$ cat src/rtl/mem_node_if.sv
// Neighbour-side bundle of a mem_node: push handshake (rready/in_data/read),
// offer handshake (write/wready/out) and status; the node uses the slave modport.
interface mem_node_if #(
    parameter int NPORTS = 4,
    parameter int DATA_W = 11,
    parameter int DEPTH  = 15
);
    localparam int CW = $clog2(DEPTH + 1);

    logic [NPORTS-1:0]        rready;
    logic [NPORTS*DATA_W-1:0] in_data;
    logic [NPORTS-1:0]        read;
    logic [NPORTS-1:0]        write;
    logic [NPORTS-1:0]        wready;
    logic [DATA_W-1:0]        out;
    logic [CW-1:0]            count;
    logic                     empty;
    logic                     full;
    logic                     collide;

    modport master (
        output rready, in_data, wready,
        input  read, write, out, count, empty, full, collide
    );

    modport slave (
        input  rready, in_data, wready,
        output read, write, out, count, empty, full, collide
    );
endinterface

$ cat src/rtl/mem_node.sv
// TIS memory node: LIFO/FIFO store fed by round-robin push arbitration, offered back broadcast or round-robin.
// Push acked one cycle after rready; offer appears two cycles after first push; a pop leaves a one-cycle bubble; full blocks pushes unless popping.
module mem_node #(
    parameter int                DATA_W    = 11,
    parameter int                DEPTH     = 15,
    parameter int                NPORTS    = 4,
    parameter logic [NPORTS-1:0] PORT_MASK = '1,
    parameter bit                QUEUE     = 1'b0,
    parameter bit                RR_OFFER  = 1'b0
) (
    input  logic      clk,
    input  logic      rst,
    mem_node_if.slave bus
);
    localparam int CW = $clog2(DEPTH + 1);
    localparam int PW = (DEPTH > 1) ? $clog2(DEPTH) : 1;
    localparam int IW = (NPORTS > 1) ? $clog2(NPORTS) : 1;

    logic [DATA_W-1:0] mem [DEPTH];
    logic [CW-1:0]     cnt;
    logic [PW-1:0]     head, tail;
    logic [NPORTS-1:0] read_q, write_q;
    logic [IW-1:0]     push_ptr, offer_ptr;
    logic              collide_q;

    logic [NPORTS-1:0] cand, hits, write_nxt;
    logic              pop, multi, push, offer_ok, found;
    logic [IW-1:0]     push_port, offer_base, offer_sel;
    logic [DATA_W-1:0] push_dat;
    logic [CW-1:0]     cnt_m1;
    logic [PW-1:0]     top_idx, wr_idx;

    function automatic logic [PW-1:0] inc(input logic [PW-1:0] p);
        return (p == PW'(DEPTH - 1)) ? '0 : p + PW'(1);
    endfunction

    always_comb begin
        cand  = bus.rready & PORT_MASK & ~read_q;
        hits  = bus.wready & write_q;
        pop   = |hits;
        multi = (hits & (hits - NPORTS'(1))) != '0;

        push      = 1'b0;
        push_port = '0;
        for (int i = 0; i < NPORTS; i++) begin
            if (!push && cand[(int'(push_ptr) + i) % NPORTS]) begin
                push      = 1'b1;
                push_port = IW'((int'(push_ptr) + i) % NPORTS);
            end
        end
        // A full store only accepts when the same edge frees a slot.
        if (cnt == CW'(DEPTH) && !pop) push = 1'b0;
        push_dat = bus.in_data[int'(push_port)*DATA_W +: DATA_W];

        cnt_m1  = cnt - CW'(1);
        top_idx = QUEUE ? head : cnt_m1[PW-1:0];
        wr_idx  = QUEUE ? tail : (pop ? cnt_m1[PW-1:0] : cnt[PW-1:0]);

        offer_base = (write_q != '0) ? IW'((int'(offer_ptr) + 1) % NPORTS) : offer_ptr;
        offer_sel  = offer_base;
        found      = 1'b0;
        for (int i = 0; i < NPORTS; i++) begin
            if (!found && PORT_MASK[(int'(offer_base) + i) % NPORTS]) begin
                found     = 1'b1;
                offer_sel = IW'((int'(offer_base) + i) % NPORTS);
            end
        end

        // A LIFO push replaces the top, so withdraw the offer for a cycle.
        offer_ok = (cnt != '0) && !pop && (QUEUE || !push);
        if (!offer_ok)     write_nxt = '0;
        else if (RR_OFFER) write_nxt = NPORTS'(1) << offer_sel;
        else               write_nxt = PORT_MASK;
    end

    always_ff @(posedge clk) begin
        if (rst) begin
            cnt       <= '0;
            head      <= '0;
            tail      <= '0;
            read_q    <= '0;
            write_q   <= '0;
            push_ptr  <= '0;
            offer_ptr <= '0;
            collide_q <= 1'b0;
        end else begin
            read_q    <= push ? (NPORTS'(1) << push_port) : '0;
            write_q   <= write_nxt;
            offer_ptr <= offer_sel;
            if (multi) collide_q <= 1'b1;
            if (push) push_ptr <= IW'((int'(push_port) + 1) % NPORTS);
            if (push && !pop)      cnt <= cnt + CW'(1);
            else if (!push && pop) cnt <= cnt_m1;
            if (QUEUE) begin
                if (push) tail <= inc(tail);
                if (pop)  head <= inc(head);
            end
        end
    end

    always_ff @(posedge clk) begin
        if (!rst && push) mem[wr_idx] <= push_dat;
    end

    assign bus.read    = read_q;
    assign bus.write   = write_q;
    assign bus.out     = (cnt == '0) ? '0 : mem[top_idx];
    assign bus.count   = cnt;
    assign bus.empty   = (cnt == '0);
    assign bus.full    = (cnt == CW'(DEPTH));
    assign bus.collide = collide_q;
endmodule

$ cat src/flat_wrapper.sv
// flat-port wrapper written by rule: the top's interface ports become plain ports
module mem_node_flat 
#(
    parameter int                DATA_W    = 11,
    parameter int                DEPTH     = 15,
    parameter int                NPORTS    = 4,
    parameter logic [NPORTS-1:0] PORT_MASK = '1,
    parameter bit                QUEUE     = 1'b0,
    parameter bit                RR_OFFER  = 1'b0
)
  (clk, rst, bus_rready, bus_in_data, bus_wready, bus_read, bus_write, bus_out, bus_count, bus_empty, bus_full, bus_collide);
  mem_node_if #(.NPORTS(NPORTS), .DATA_W(DATA_W), .DEPTH(DEPTH)) bus_i ();
  input  logic clk;
  input  logic rst;
  input wire logic [$bits(bus_i.rready)-1:0] bus_rready;
  input wire logic [$bits(bus_i.in_data)-1:0] bus_in_data;
  input wire logic [$bits(bus_i.wready)-1:0] bus_wready;
  output wire logic [$bits(bus_i.read)-1:0] bus_read;
  output wire logic [$bits(bus_i.write)-1:0] bus_write;
  output wire logic [$bits(bus_i.out)-1:0] bus_out;
  output wire logic [$bits(bus_i.count)-1:0] bus_count;
  output wire logic [$bits(bus_i.empty)-1:0] bus_empty;
  output wire logic [$bits(bus_i.full)-1:0] bus_full;
  output wire logic [$bits(bus_i.collide)-1:0] bus_collide;
  assign bus_i.rready = bus_rready;
  assign bus_i.in_data = bus_in_data;
  assign bus_i.wready = bus_wready;
  assign bus_read = bus_i.read;
  assign bus_write = bus_i.write;
  assign bus_out = bus_i.out;
  assign bus_count = bus_i.count;
  assign bus_empty = bus_i.empty;
  assign bus_full = bus_i.full;
  assign bus_collide = bus_i.collide;
  mem_node #(.DATA_W(DATA_W), .DEPTH(DEPTH), .NPORTS(NPORTS), .PORT_MASK(PORT_MASK), .QUEUE(QUEUE), .RR_OFFER(RR_OFFER)) u_core (.clk(clk), .rst(rst), .bus(bus_i));
endmodule
$ cat config.mk
export PLATFORM = asap7
export DESIGN_NAME = mem_node_flat
export DESIGN_NICKNAME = d
export VERILOG_FILES = /design/src/rtl/mem_node_if.sv /design/src/rtl/mem_node.sv /design/src/flat_wrapper.sv
export SDC_FILE = /design/constraint.sdc
export NUM_CORES = 1
export LEC_CHECK = 0
export BUFFER_PORTS_ARGS = -buffer_cell BUFx4_ASAP7_75t_R
export CORE_MARGIN = 0.5
export CORE_UTILIZATION = 50
export CORNER = TC
export DETAILED_ROUTE_END_ITERATION = 7
export GPL_ROUTABILITY_DRIVEN = 0
export PLACE_DENSITY = 0.7
export SYNTH_ARGS = -nofsm -noshare
export SYNTH_HDL_FRONTEND = slang
export SYNTH_SLANG_ARGS = --single-unit
$ cat constraint.sdc
# times in ps, capacitances in fF
create_clock -name clk -period 380 [get_ports clk]
set_clock_uncertainty 5 [all_clocks]
set_input_delay 38 -clock clk [delete_from_list [all_inputs] [get_ports clk]]
set_output_delay 38 -clock clk [all_outputs]
set_load 3 [all_outputs]
* Word-level counts from Yosys, hierarchy flattened
Memory sizes are Yosys's and may differ from the RTL's.
Cells that the tools add are included.
** Storage, ports and cells
- Register bits after elaboration :: 15
- Output and inout bits :: 26
- Input bits :: 54
- Memories kept :: 1
- Bits in writable memories :: 165
** Memory list
- u_core.mem :: words 15, bits a word 11, read ports 1, clocked after Yosys merged registers in 0, wr ports 1, RTL line mem_node.sv:19 : logic [DATA_W-1:0] mem [DEPTH];
** Operators by class
- Shift operators :: 2
- $mul :: 1
- Add/subtract/negate cells :: 7
- Reduce and logical (&&, ||, !) cells :: 24
- Equality and inequality tests :: 1
- Muxes and demuxes :: 27
- Bitwise gates (word level) :: 8
- Order comparisons :: 4
** Operators by type and width (number)
- $shiftx 44x32->11 :: 1
- $mux 4 :: 4
- $mux 1 :: 14
- $and 4x4->4 :: 3
- $lt 3x4->1 const B :: 3
- $mux 11 :: 1
- $logic_and 1x1->1 :: 9
- $bmux 1 s2 :: 4
- $mux 2 :: 4
- $reduce_bool 4->1 :: 2
- $reduce_or 2->1 :: 4
- $sub 4x1->4 const B :: 2
- $logic_not 1->1 :: 6
- $mul 2x4->6 const B :: 1
- $add 2x1->2 const B :: 2
- $add 2x2->2 const B :: 2
- $add 4x1->4 const B :: 1
- $eq 4x4->1 const B :: 1
- $logic_not 4->1 :: 1
- $not 4->4 :: 1
- $reduce_or 4->1 :: 1
- $shl 1x2->4 const A :: 1
- $and 1x1->1 const A :: 3
- $lt 2x3->1 const B :: 1
- 2 further kinds :: 2

* Longest topological paths before layout
Gate-level depths: netlist of run 1.
- Depth after elaboration :: 19
- Gate-level depth with buffers :: 9
- Gate-level depth less buffers :: 6

* Least setup slack after synthesis of run 1
Ideal clock, no wire load.
- Path type :: reg-to-output
- Start point :: register u_core.cnt[0], in the netlist u_core.bus.count[0]
- End point :: output port bus_out[6]
- Slack :: 40.8 ps
- Data arrival time :: 296.2 ps
- Buffers on the path :: 3
- Stages on the path, launching flop included :: 8
- Cells stage by stage :: DFFHQNx1 BUFx2 INVx1 BUFx2 BUFx2 OA211x2 OR3x1 AO32x1
** Between the ends
- Word-level cells in the longest chain between the ends :: 3
- Elaborated cells on any way between the ends :: 4
** Ends and longest elaborated chain
- start, declared :: RTL line mem_node.sv:20 : logic [CW-1:0] cnt;
- start signal, assigned :: RTL line mem_node.sv:92 : if (push && !pop) cnt <= cnt + CW'(1);
- start signal, assigned :: RTL line mem_node.sv:93 : else if (!push && pop) cnt <= cnt_m1;
- $sub 4x1->4 :: RTL line mem_node.sv:55 : cnt_m1 = cnt - CW'(1);
- $mem_v2 15x11
- $mux 11 * :: RTL line mem_node.sv:107 : assign bus.out = (cnt == '0) ? '0 : mem[top_idx];
- end, declared :: RTL line flat_wrapper.sv:20 : output wire logic [$bits(bus_i.out)-1:0] bus_out;
Mark *: on every way between the ends. The rest lies on a longest branch, timed or not.

* Final worst setup path of run 1
- Start point :: register u_core.cnt[1], in the netlist u_core.bus.count[1]
- End point :: output port bus_out[1]
The elaborated chain is that of the path after synthesis.

==> metrics.txt, run 1 <==
status=complete, but fails checks; failing checks=setup timing; power dissipated by switching net loads=972 uW; Crit path buffers/inverters=3; I/O Buffers=79; die width=17.3 um; MaxCap Viol Count=0; antenna-violating nets left=0; WL final=3080 um; Final Hold Violating Endpoints=0; total clock buffers created by CTS=17; fin crit period=425 ps; Clock H-tree levels=4; number of clock sinks=177; synthesis warning total=1; critical path's slowest cell=DFFHQNx3; area of the die=301 um^2; number of vias per cell after detailed routing=7.80; fraction of registers with async set or reset after synthesis=0%; worst hold-check path type=in2reg; area added between synthesis and finish=17.6%; final routed DRC violation total=0; number of storage elements in the synthesis netlist=177; latest clock arrival within the worst-skew pair=87 ps; height of the die=17.3 um; non-filler instance count after layout=1280; most frequent standard cell in the layout excluding fill and tap cells=NAND2x1; final setup fails=44; kind of start point of the critical path=register; iteration-0 DRC count of the detailed router=211; post-CTS clock slew at the launch and capture registers of the worst setup and hold paths=19 ps; relative contribution of combinational cells to total power=46.4%; Setup TNS Final=-881 ps; post-synth design cell area=133 um^2; synthesized netlist cell count=1053; number of nets in the layout=1201; share of total power in sequential cells=35.3%; worst setup slack after layout=-44.9 ps; Pwr Density=17800 nW/um^2; dpl cells=1211; maximum cell stage delay along the critical path=82 ps; power consumption=2.79 mW; count of pins on the block boundary=80; total number of placement rows=60; detailed-placement wirelength estimate=1830 um; wire length per cell=2.41 um; wire length of the first global-routing pass=4610 um; total inserted antenna cells=0; RSZ-0062 raised after global routing=yes; fraction of final layout cells sized beyond drive strength 1=42.0%; final-report max-slew violation count=0; Worst Hold Launch=rst; Via Count=9979; Post-Syn Nets=1107; register area share after synthesis=38.7%; area of combinational cells with multiple inputs=71.6 um^2; Crit Path Category=reg2out; Post-Synthesis Mean Instance Area=0.127 um^2; worst relative slew slack=62.3%; clock tree from TritonCTS=done; Switching Share=34.8%; remaining global-route overflow=0; gr usage total=12.1%; crit path capture type=primary output; via count of the first global-routing pass=8631; Worst EP required=337 ps; area of placed instances=143 um^2; most used flip-flop cell after synthesis=DFFHQNx1; share of the clock period used by the worst path after layout=112%; leakage=158 nW; initial cell density of the core=50.7%; first drt pass iteration count=4; most frequent cells in the layout=NAND2x1 (231), OA21x2 (179), DFFHQNx1 (176), BUFx4 (70), INVx1 (68); maximum fanout count along the critical path=7; Arrival @ worst endpoint=382 ps; critical path's most frequent cell=BUFx6f; kind of cell adding the most delay to the critical path=flip-flops; Core Area=263 um^2; highest ir drop seen on vdd=7.70 mV; cell breakdown of the critical path=BUFx6f > AND2x4 > BUFx3 > XNOR2x1 > OR3x1 > AO32x1 > BUFx6f; number of distinct standard cells referenced by the synthesized netlist=36; number of buffers on the longest clock path=2; Clk Tree Root Cell=BUFx4; source of the critical timing path=u_core.bus.count[1]$_SDFFE_PP0P_; post-route standard cell area excluding fillers=157 um^2; internal portion of total power=1.82 mW; area used by sequential logic in the layout=51.6 um^2; largest net degree at the start of global routing=35; clock group share of total power=18.3%; startpoint of the most critical register-to-register path=u_core.bus.count[1]$_SDFFE_PP0P_; worst slew pin tran=121 ps; Filler Cell Count=1299; FMAX=2350 MHz
==> area by class of cell <==
cell class | count | share of cell area (%)
multi-input combinational | 716 | 45.6
sequential | 177 | 32.9
timing repair buffer | 165 | 12.8
clock buffer | 21 | 2.91
tap | 120 | 2.23
inverter | 70 | 2.00
clock inverter | 11 | 1.48
==> per-stage QoR <==
step	utilization, %	hold slack, ps	worst slack (ps)
floorplan	-	57.9	40.8
global placement	54.3	59.8	26.5
detailed placement	54.3	59.8	22.4
CTS	58.9	2.99	-42.5
global route	59.6	1.39	-52.6
finish	59.6	4.65	-44.9
==> repair_timing <==
action | CTS | global route
hold buffers | 2 | 0
cloned | 12 | 8
setup buffers | 17 | 1
hold endpoints to repair | 2 | 0
pin swaps | 11 | 14
resized for setup | 43 | 29
endpoints found under the setup margin | 11 | 56
==> cells in the mapped netlist (6+ instances only) <==
cell / count / area, um^2
DFFHQNx1: 177 / 51.6
OR4x1: 17 / 1.74
INVx1: 69 / 3.02
AO21x1: 23 / 2.01
AND3x1: 51 / 4.46
NAND2x1: 233 / 20.4
BUFx3: 27 / 2.36
AO32x1: 11 / 1.28
BUFx2: 55 / 4.01
OR5x1: 11 / 1.28
OR3x1: 35 / 3.06
BUFx6f: 11 / 1.60
OR2x2: 13 / 1.14
OAI22x1: 11 / 1.60
OA21x2: 179 / 18.3
AND2x2: 14 / 1.22
OAI21x1: 13 / 1.52
XNOR2x2: 6 / 0.962
OA211x2: 66 / 7.70
==> routing by layer <==
metal / routed length, um / up-vias / global-route usage (%)
M1: - / 3786 / -
M2: 1210 / 5460 / 30.8
M3: 1490 / 673 / 23.6
M4: 347 / 60 / 2.88
M5: 39 / 0 / 1.60
M6: 0 / 0 / 0
M7: 0 / - / 0
==> registers in the layout, indices dropped and copies added, names as in the netlist <==
signal              cells
u_core.push_ptr         2
u_core.mem            165
u_core.bus.read         4
u_core.bus.count        4
u_core.bus.collide      1
u_core.bus.write        1
==> final timing paths <==
path,slack [ps],end,cells after the start
max reg2reg,-21,u_core.mem[12][1]$_DFFE_PP_,10
min reg2reg,60,u_core.mem[9][6]$_DFFE_PP_,2
min,5,u_core.bus.write[2]$_SDFF_PP0_,4
max,-45,bus_out[1],7
==> worst min-delay path: cells and delay by family <==
kind                   cells  cell delay (ps)
AND/OR/NAND/NOR            1               20
buffers and inverters      3               52
==> power by group through the flow <==
| stage | registers [mW] | logic [mW] | clock network (mW) |
|---|---|---|---|
| after floorplan | 0.992 | 0.974 | 0 |
| after global routing | 0.995 | 1.34 | 0.528 |
| after global placement | 1.01 | 1.15 | 0 |
| after CTS | 0.985 | 1.27 | 0.511 |
| after detailed placement | 1.01 | 1.16 | 0 |
| final | 0.985 | 1.29 | 0.510 |
==> logic make-up (layout without fill, tap and decap cells) <==
family / after synthesis / count (layout) / share of synthesized area (%)
and+or+nand+nor: 386 / 386 / 25.9
AOI/OAI and AO/OA: 318 / 318 / 26.0
DFF: 177 / 177 / 38.7
buffers and inverters: 163 / 267 / 8.28
xor gates and xnor gates: 8 / 11 / 0.983
adders and majority gates: 1 / 1 / 0.0983
Power figures use the tool's default switching activity.
==> run 2, diff against run 1 <==
--- a/config.mk
+++ b/config.mk
@@ -12,6 +12,7 @@
 export DETAILED_ROUTE_END_ITERATION = 7
 export GPL_ROUTABILITY_DRIVEN = 0
 export PLACE_DENSITY = 0.7
+export SKIP_LAST_GASP = 1
 export SYNTH_ARGS = -nofsm -noshare
 export SYNTH_HDL_FRONTEND = slang
 export SYNTH_SLANG_ARGS = --single-unit
==> run 2 against run 1 <==
Effect of this change: the flow still finishes with violations (setup timing); first-iteration DRC count decreased by 5.7%; hold slack got worse by 0.062 ps; sequential share of layout area about the same; setup slack improved by 1.2 ps; highest routed layer is now M7; cell count stayed put; routed wire length barely moved; combinational power is essentially flat; via count increased by 1.1%.
==> metrics.txt, run 2 (synthesis gave the netlist of run 1 again) <==
non-filler instance count after layout=1280 (unchanged); number of flip-flops under the largest register name=165 (unchanged); share of the clock period used by the worst path after layout=111% (-0.32 points); dpl cells=1211 (unchanged); share of total power in sequential cells=35.4% (about the same); total clock buffers created by CTS=17 (unchanged); MaxCap Viol Count=0 (unchanged); post-CTS clock slew at the launch and capture registers of the worst setup and hold paths=19 ps (about the same); internal portion of total power=1.81 mW (-0.24%); die width=17.3 um (unchanged); most utilized layer in the global route result=M2; area of the die=301 um^2 (unchanged); number of vias per cell after detailed routing=7.88 (+1.1%); number of buffers on the longest clock path=2 (unchanged); most frequent cells in the layout=NAND2x1 (231), OA21x2 (179), DFFHQNx1 (176), BUFx4 (70), INVx1 (68); Core Area=263 um^2 (unchanged); fraction of M2 tracks used by global routing=30.8% (unchanged); initial cell density of the core=50.7% (unchanged); crit path capture type=primary output; iteration-0 DRC count of the detailed router=199 (-5.7%); fin crit period=424 ps (-1.23 ps); worst relative slew slack=61.8% (-0.47 points); area added between synthesis and finish=17.5%; worst setup slack after placement=22.4 ps (unchanged); Worst EP required=337 ps (about the same); final setup fails=44 (unchanged); RSZ-0062 raised after global routing=yes; first drt pass iteration count=4 (unchanged); maximum fanout count along the critical path=7 (unchanged); power consumption=2.78 mW (-0.19%); leakage=158 nW (-0.32%); area of placed instances=143 um^2 (unchanged); worst setup slack after layout=-43.7 ps (+1.23 ps); latest clock arrival within the worst-skew pair=87 ps (about the same); GR Layer Usage M3=23.7% (+0.14 points); I/O Buffers=79 (unchanged); total inserted antenna cells=0 (unchanged); height of the die=17.3 um (unchanged); highest ir drop seen on vdd=8.64 mV (+12%); Via Count=10.1k (+1.1%); largest reg by FF count=u_core.mem; number of nets in the layout=1201 (unchanged); number of clock sinks=177 (unchanged); FMAX=2360 MHz (+0.29%); Clock H-tree levels=4 (unchanged); Switching Share=34.9% (about the same); largest net degree at the start of global routing=35 (unchanged); gr usage total=12.1% (about the same); Setup TNS Final=-872 ps (+8.62 ps); final-report max-slew violation count=0 (unchanged); Clk Tree Root Cell=BUFx4; total number of placement rows=60 (unchanged); final routed DRC violation total=0 (unchanged); WL final=3090 um (about the same); power dissipated by switching net loads=971 uW (-0.11%); wire length of the first global-routing pass=4610 um (about the same); M4 GRT Util=2.81% (-0.078 points); remaining global-route overflow=0 (unchanged); relative contribution of combinational cells to total power=46.3% (about the same); wire length per cell=2.41 um (about the same); antenna-violating nets left=0 (unchanged); Pwr Density=17800 nW/um^2 (about the same); most frequent standard cell in the layout excluding fill and tap cells=NAND2x1; count of pins on the block boundary=80 (unchanged); Arrival @ worst endpoint=381 ps (about the same); failing checks=setup timing; Final Hold Violating Endpoints=0 (unchanged); kind of start point of the critical path=register; post-route standard cell area excluding fillers=157 um^2 (-0.13%); cell count of the worst hold path=4 (unchanged); clock tree from TritonCTS=done; detailed-placement wirelength estimate=1830 um (unchanged); number of cells on the worst reg-to-reg path=10 (unchanged); status=complete, but fails checks; Crit Path Category=reg2out; clock group share of total power=18.3% (about the same); fraction of final layout cells sized beyond drive strength 1=42.0% (unchanged); worst hold-check path type=in2reg; worst slew pin tran=122 ps (+1.52 ps); via count of the first global-routing pass=8646 (+0.17%)
-- run 2: changes by cell type in the layout (fill, tap and decap cells not counted) --
cell    change
OR2x2       +1
BUFx3       +1
BUFx4f      +2
BUFx6f      -3
OR2x6       -1
-- run 2: timing repair --
| action | 4_1_cts | 5_1_grt |
|---|---|---|
| setup buffers | 17 | 1 |
| hold endpoints to repair | 2 | 0 |
| resized for setup | 39 | 28 |
| pin swaps | 11 | 14 |
| hold buffers | 2 | 0 |
| setup endpoints to repair | 11 | 56 |
| gates cloned | 12 | 8 |
-- run 2: layer usage --
metal	wire, um	vias up
M5	37	4
M4	355	61
M7	3	-
M3	1480	681
M2	1210	5550
M6	0	2
M1	-	3787
-- run 2: worst max-delay path, cell delays in order (launching register included) --
cell and delay [ps]:
DFFHQNx3 76, BUFx6f 24, AND2x4 26, XNOR2x2 50
BUFx4f 28, OR3x1 30, AO32x1 36, BUFx6f 22
-- run 2: final timing paths --
kind                                         start                        endpoint  slack (ps)
setup / recovery  u_core.bus.count[1]$_SDFFE_PP0P_                      bus_out[1]         -44
hold / removal                                 rst  u_core.bus.write[2]$_SDFF_PP0_           5
setup reg to reg  u_core.bus.count[1]$_SDFFE_PP0P_    u_core.mem[14][10]$_DFFE_PP_         -20
hold reg to reg         u_core.mem[9][6]$_DFFE_PP_      u_core.mem[9][6]$_DFFE_PP_          60
-- run 2: stage by stage --
stage	hold WS, ps	util [%]
2_1_floorplan	57.9	-
3_3_place_gp	59.8	54.3
3_5_place_dp	59.8	54.3
4_1_cts	2.99	58.8
5_1_grt	1.39	59.5
6_report	4.59	59.5
-- run 2: cell type report --
| type | instances | area (um^2) |
|---|---|---|
| clock buffers | 21 | 4.56 |
| clock inverters | 11 | 2.32 |
| fillers | 1301 | 107 |
| inverters | 70 | 3.13 |
| multi-input cells | 716 | 71.5 |
| flip-flops and latches | 177 | 51.6 |
| well taps | 120 | 3.50 |
| repair buffers | 165 | 20.0 |
-- run 2: power groups by stage --
stage	registers, mW	logic, mW	clock network (mW)
global route	0.995	1.34	0.528
detailed placement	1.01	1.16	0
CTS	0.985	1.27	0.511
global placement	1.01	1.15	0
floorplan	0.992	0.974	0
finish	0.985	1.29	0.510
==> run 3, diff against run 2 <==
--- a/config.mk
+++ b/config.mk
@@ -6,7 +6,6 @@
 export NUM_CORES = 1
 export LEC_CHECK = 0
 export BUFFER_PORTS_ARGS = -buffer_cell BUFx4_ASAP7_75t_R
-export CORE_MARGIN = 0.5
 export CORE_UTILIZATION = 50
 export CORNER = TC
 export DETAILED_ROUTE_END_ITERATION = 7
==> constraint.sdc (replaced) <==
# times in ps, capacitances in fF
create_clock -name clk -period 380 [get_ports clk]
set_clock_uncertainty 5 [all_clocks]
set_input_delay 19 -clock clk [delete_from_list [all_inputs] [get_ports clk]]
set_output_delay 19 -clock clk [all_outputs]
set_load 3 [all_outputs]
==> run 3 against run 2 <==
Effect of this change: non-clock buffer count shrank 13; the flow still finishes with violations (setup timing); clock-buffer cell count grew 2; critical path depth is the same; critical endpoint is now bus_out[7]; cell count shrank 0.94%; highest routed layer is now M5; first-iteration DRC count grew 53%; critical path type unchanged.
==> metrics.txt, run 3 (synthesis gave the netlist of run 1 again) <==
status=complete, but fails checks; failing checks=setup timing; via count of the first global-routing pass=8668 (+0.25%); post-CTS clock slew at the launch and capture registers of the worst setup and hold paths=19 ps (about the same); clock tree from TritonCTS=done; Worst EP required=356 ps (+19 ps); area of the die=336 um^2 (+12%); Worst R2R Setup Slack=8 ps (+28 ps); wire length per cell=2.43 um (+1.0%); fin crit period=417 ps (-6.76 ps); number of buffers on the longest clock path=2 (unchanged); count of pins on the block boundary=80 (unchanged); most frequent cells in the layout=NAND2x1 (232), OA21x2 (179), DFFHQNx1 (174), BUFx4 (73); antenna-violating nets left=0 (unchanged); remaining global-route overflow=0 (unchanged); relative contribution of combinational cells to total power=46.2% (about the same); worst hold-check path type=in2reg; gr usage total=10.9% (-1.1 points); I/O Buffers=79 (unchanged); initial cell density of the core=50.5% (-0.17 points); non-filler instance count after layout=1268 (-0.94%); utilization after layout=58.8% (-0.72 points); power dissipated by switching net loads=973 uW (+0.28%); die width=18.3 um (+5.8%); final routed DRC violation total=0 (unchanged); detailed-placement wirelength estimate=1880 um (+2.6%); latest clock arrival within the worst-skew pair=87 ps (about the same); cell breakdown of the critical path=BUFx12f > AND2x4 > XNOR2x2 > OR3x1 > OA21x2 > AO32x1 > BUFx6f; total inserted antenna cells=0 (unchanged); wire length of the first global-routing pass=4720 um (+2.3%); height of the die=18.3 um (+5.8%); Clk Tree Root Cell=BUFx4; FMAX=2400 MHz (+1.6%); dpl cells=1205 (-0.50%); number of nets in the layout=1190 (-0.92%); WL final=3090 um (about the same); worst relative slew slack=69.9% (+8.1 points); worst setup slack after layout=-36.9 ps (+6.76 ps); kind of start point of the critical path=register; total clock buffers created by CTS=17 (unchanged); power consumption=2.82 mW (+1.2%); critical path's slowest cell=DFFHQNx3; Switching Share=34.5% (-0.33 points); maximum fanout count along the critical path=8 (+1); Clock H-tree levels=4 (unchanged); highest ir drop seen on vdd=6.96 mV (-19%); internal portion of total power=1.84 mW (+1.7%); number of flip-flops under the largest register name=165 (unchanged); number of vias per cell after detailed routing=7.78 (-1.2%); final-report max-slew violation count=0 (unchanged); share of total power in sequential cells=35.0% (-0.4 points); Via Count=9870 (-2.1%); Pwr Density=18100 nW/um^2 (+2.1%); Final Hold Violating Endpoints=0 (unchanged); area added between synthesis and finish=16.4%; first drt pass iteration count=4 (unchanged); clock group share of total power=18.8% (+0.5 points); most frequent standard cell in the layout excluding fill and tap cells=NAND2x1; total number of placement rows=60 (unchanged); crit path capture type=primary output; Arrival @ worst endpoint=393 ps (+12 ps); RSZ-0062 raised after global routing=yes; largest net degree at the start of global routing=39 (+11%); Setup TNS Final=-340 ps (+532 ps); final setup fails=11 (-75%); largest reg by FF count=u_core.mem; maximum cell stage delay along the critical path=71 ps (-4 ps); number of clock sinks=177 (unchanged); fraction of final layout cells sized beyond drive strength 1=41.6% (-0.43 points); worst slew pin tran=96.3 ps (-25.8 ps); leakage=155 nW (-1.8%); share of the clock period used by the worst path after layout=110% (-1.8 points); Core Area=264 um^2 (+0.33%); MaxCap Viol Count=0 (unchanged); iteration-0 DRC count of the detailed router=304 (+53%); Crit Path Category=reg2out
run 3: cell types whose count changed in the layout (fill, tap and decap cells not counted), moves of 3 or more:
cell     change
BUFx12f      +5
BUFx4f       -8
BUFx4        +3
BUFx6f       -8
BUFx3        -3
BUFx10       -3
run 3: final timing paths:
check	start	to	depth (start not counted)
setup / recovery	u_core.bus.count[1]$_SDFFE_PP0P_	bus_out[7]	7
hold / removal	bus_wready[3]	u_core.bus.collide$_SDFFE_PP0P_	4
setup reg to reg	u_core.bus.count[1]$_SDFFE_PP0P_	u_core.mem[13][7]$_DFFE_PP_	8
hold reg to reg	u_core.mem[12][9]$_DFFE_PP_	u_core.mem[12][9]$_DFFE_PP_	2
run 3: per-stage QoR:
step           worst slack (ps)  area [um^2]  hold WS [ps]
3_5_place_dp               31.7          142          47.9
4_1_cts                   -26.7          155         0.427
5_1_grt                   -39.8          155         0.826
3_3_place_gp               35.2          142          47.7
6_report                  -36.9          155          3.31
2_1_floorplan              41.8          133          54.9
run 3: repair_timing:
item,in CTS,in global routing
gates cloned,14,1
gates resized for setup,52,5
pin swaps,20,8
hold buffers,4,0
setup buffers,12,1
endpoints found under the setup margin,11,11
endpoints found under the hold margin,8,0
run 3: power by group through the flow:
stage	clock network (mW)	registers [mW]	logic [mW]
after floorplan	0	0.992	0.974
after global placement	0	1.01	1.16
after detailed placement	0	1.01	1.17
after CTS	0.531	0.986	1.29
after global routing	0.547	0.995	1.35
final	0.530	0.985	1.30
run 3: critical path: cells and delay by family (launching register included):
family,cells,cell delay (ps)
buf+inv,2,50
simple gates,2,69
flops,1,71
compound gates,2,58
xor+xnor,1,50
run 3: final cells by class:
type	instances	area [um^2]
Clock buffer	23	5.21
Clock inverter	8	1.50
Fill cell	1341	109
Inverter	70	3.22
Multi-Input combinational cell	717	71.7
Sequential cell	177	51.7
Tap cell	120	3.50
Timing Repair Buffer	152	18.5
Timing Repair inverter	1	0.0875
run 3: routing by layer:
layer  global-route usage (%)  wire length [um]  vias to the layer above
M1                          -                 -                     3763
M2                       27.5              1270                     5448
M3                       21.0              1450                      601
M4                       3.23               322                       58
M5                       1.80                49                        0
M6                          0                 0                        0
M7                          0                 0                        -
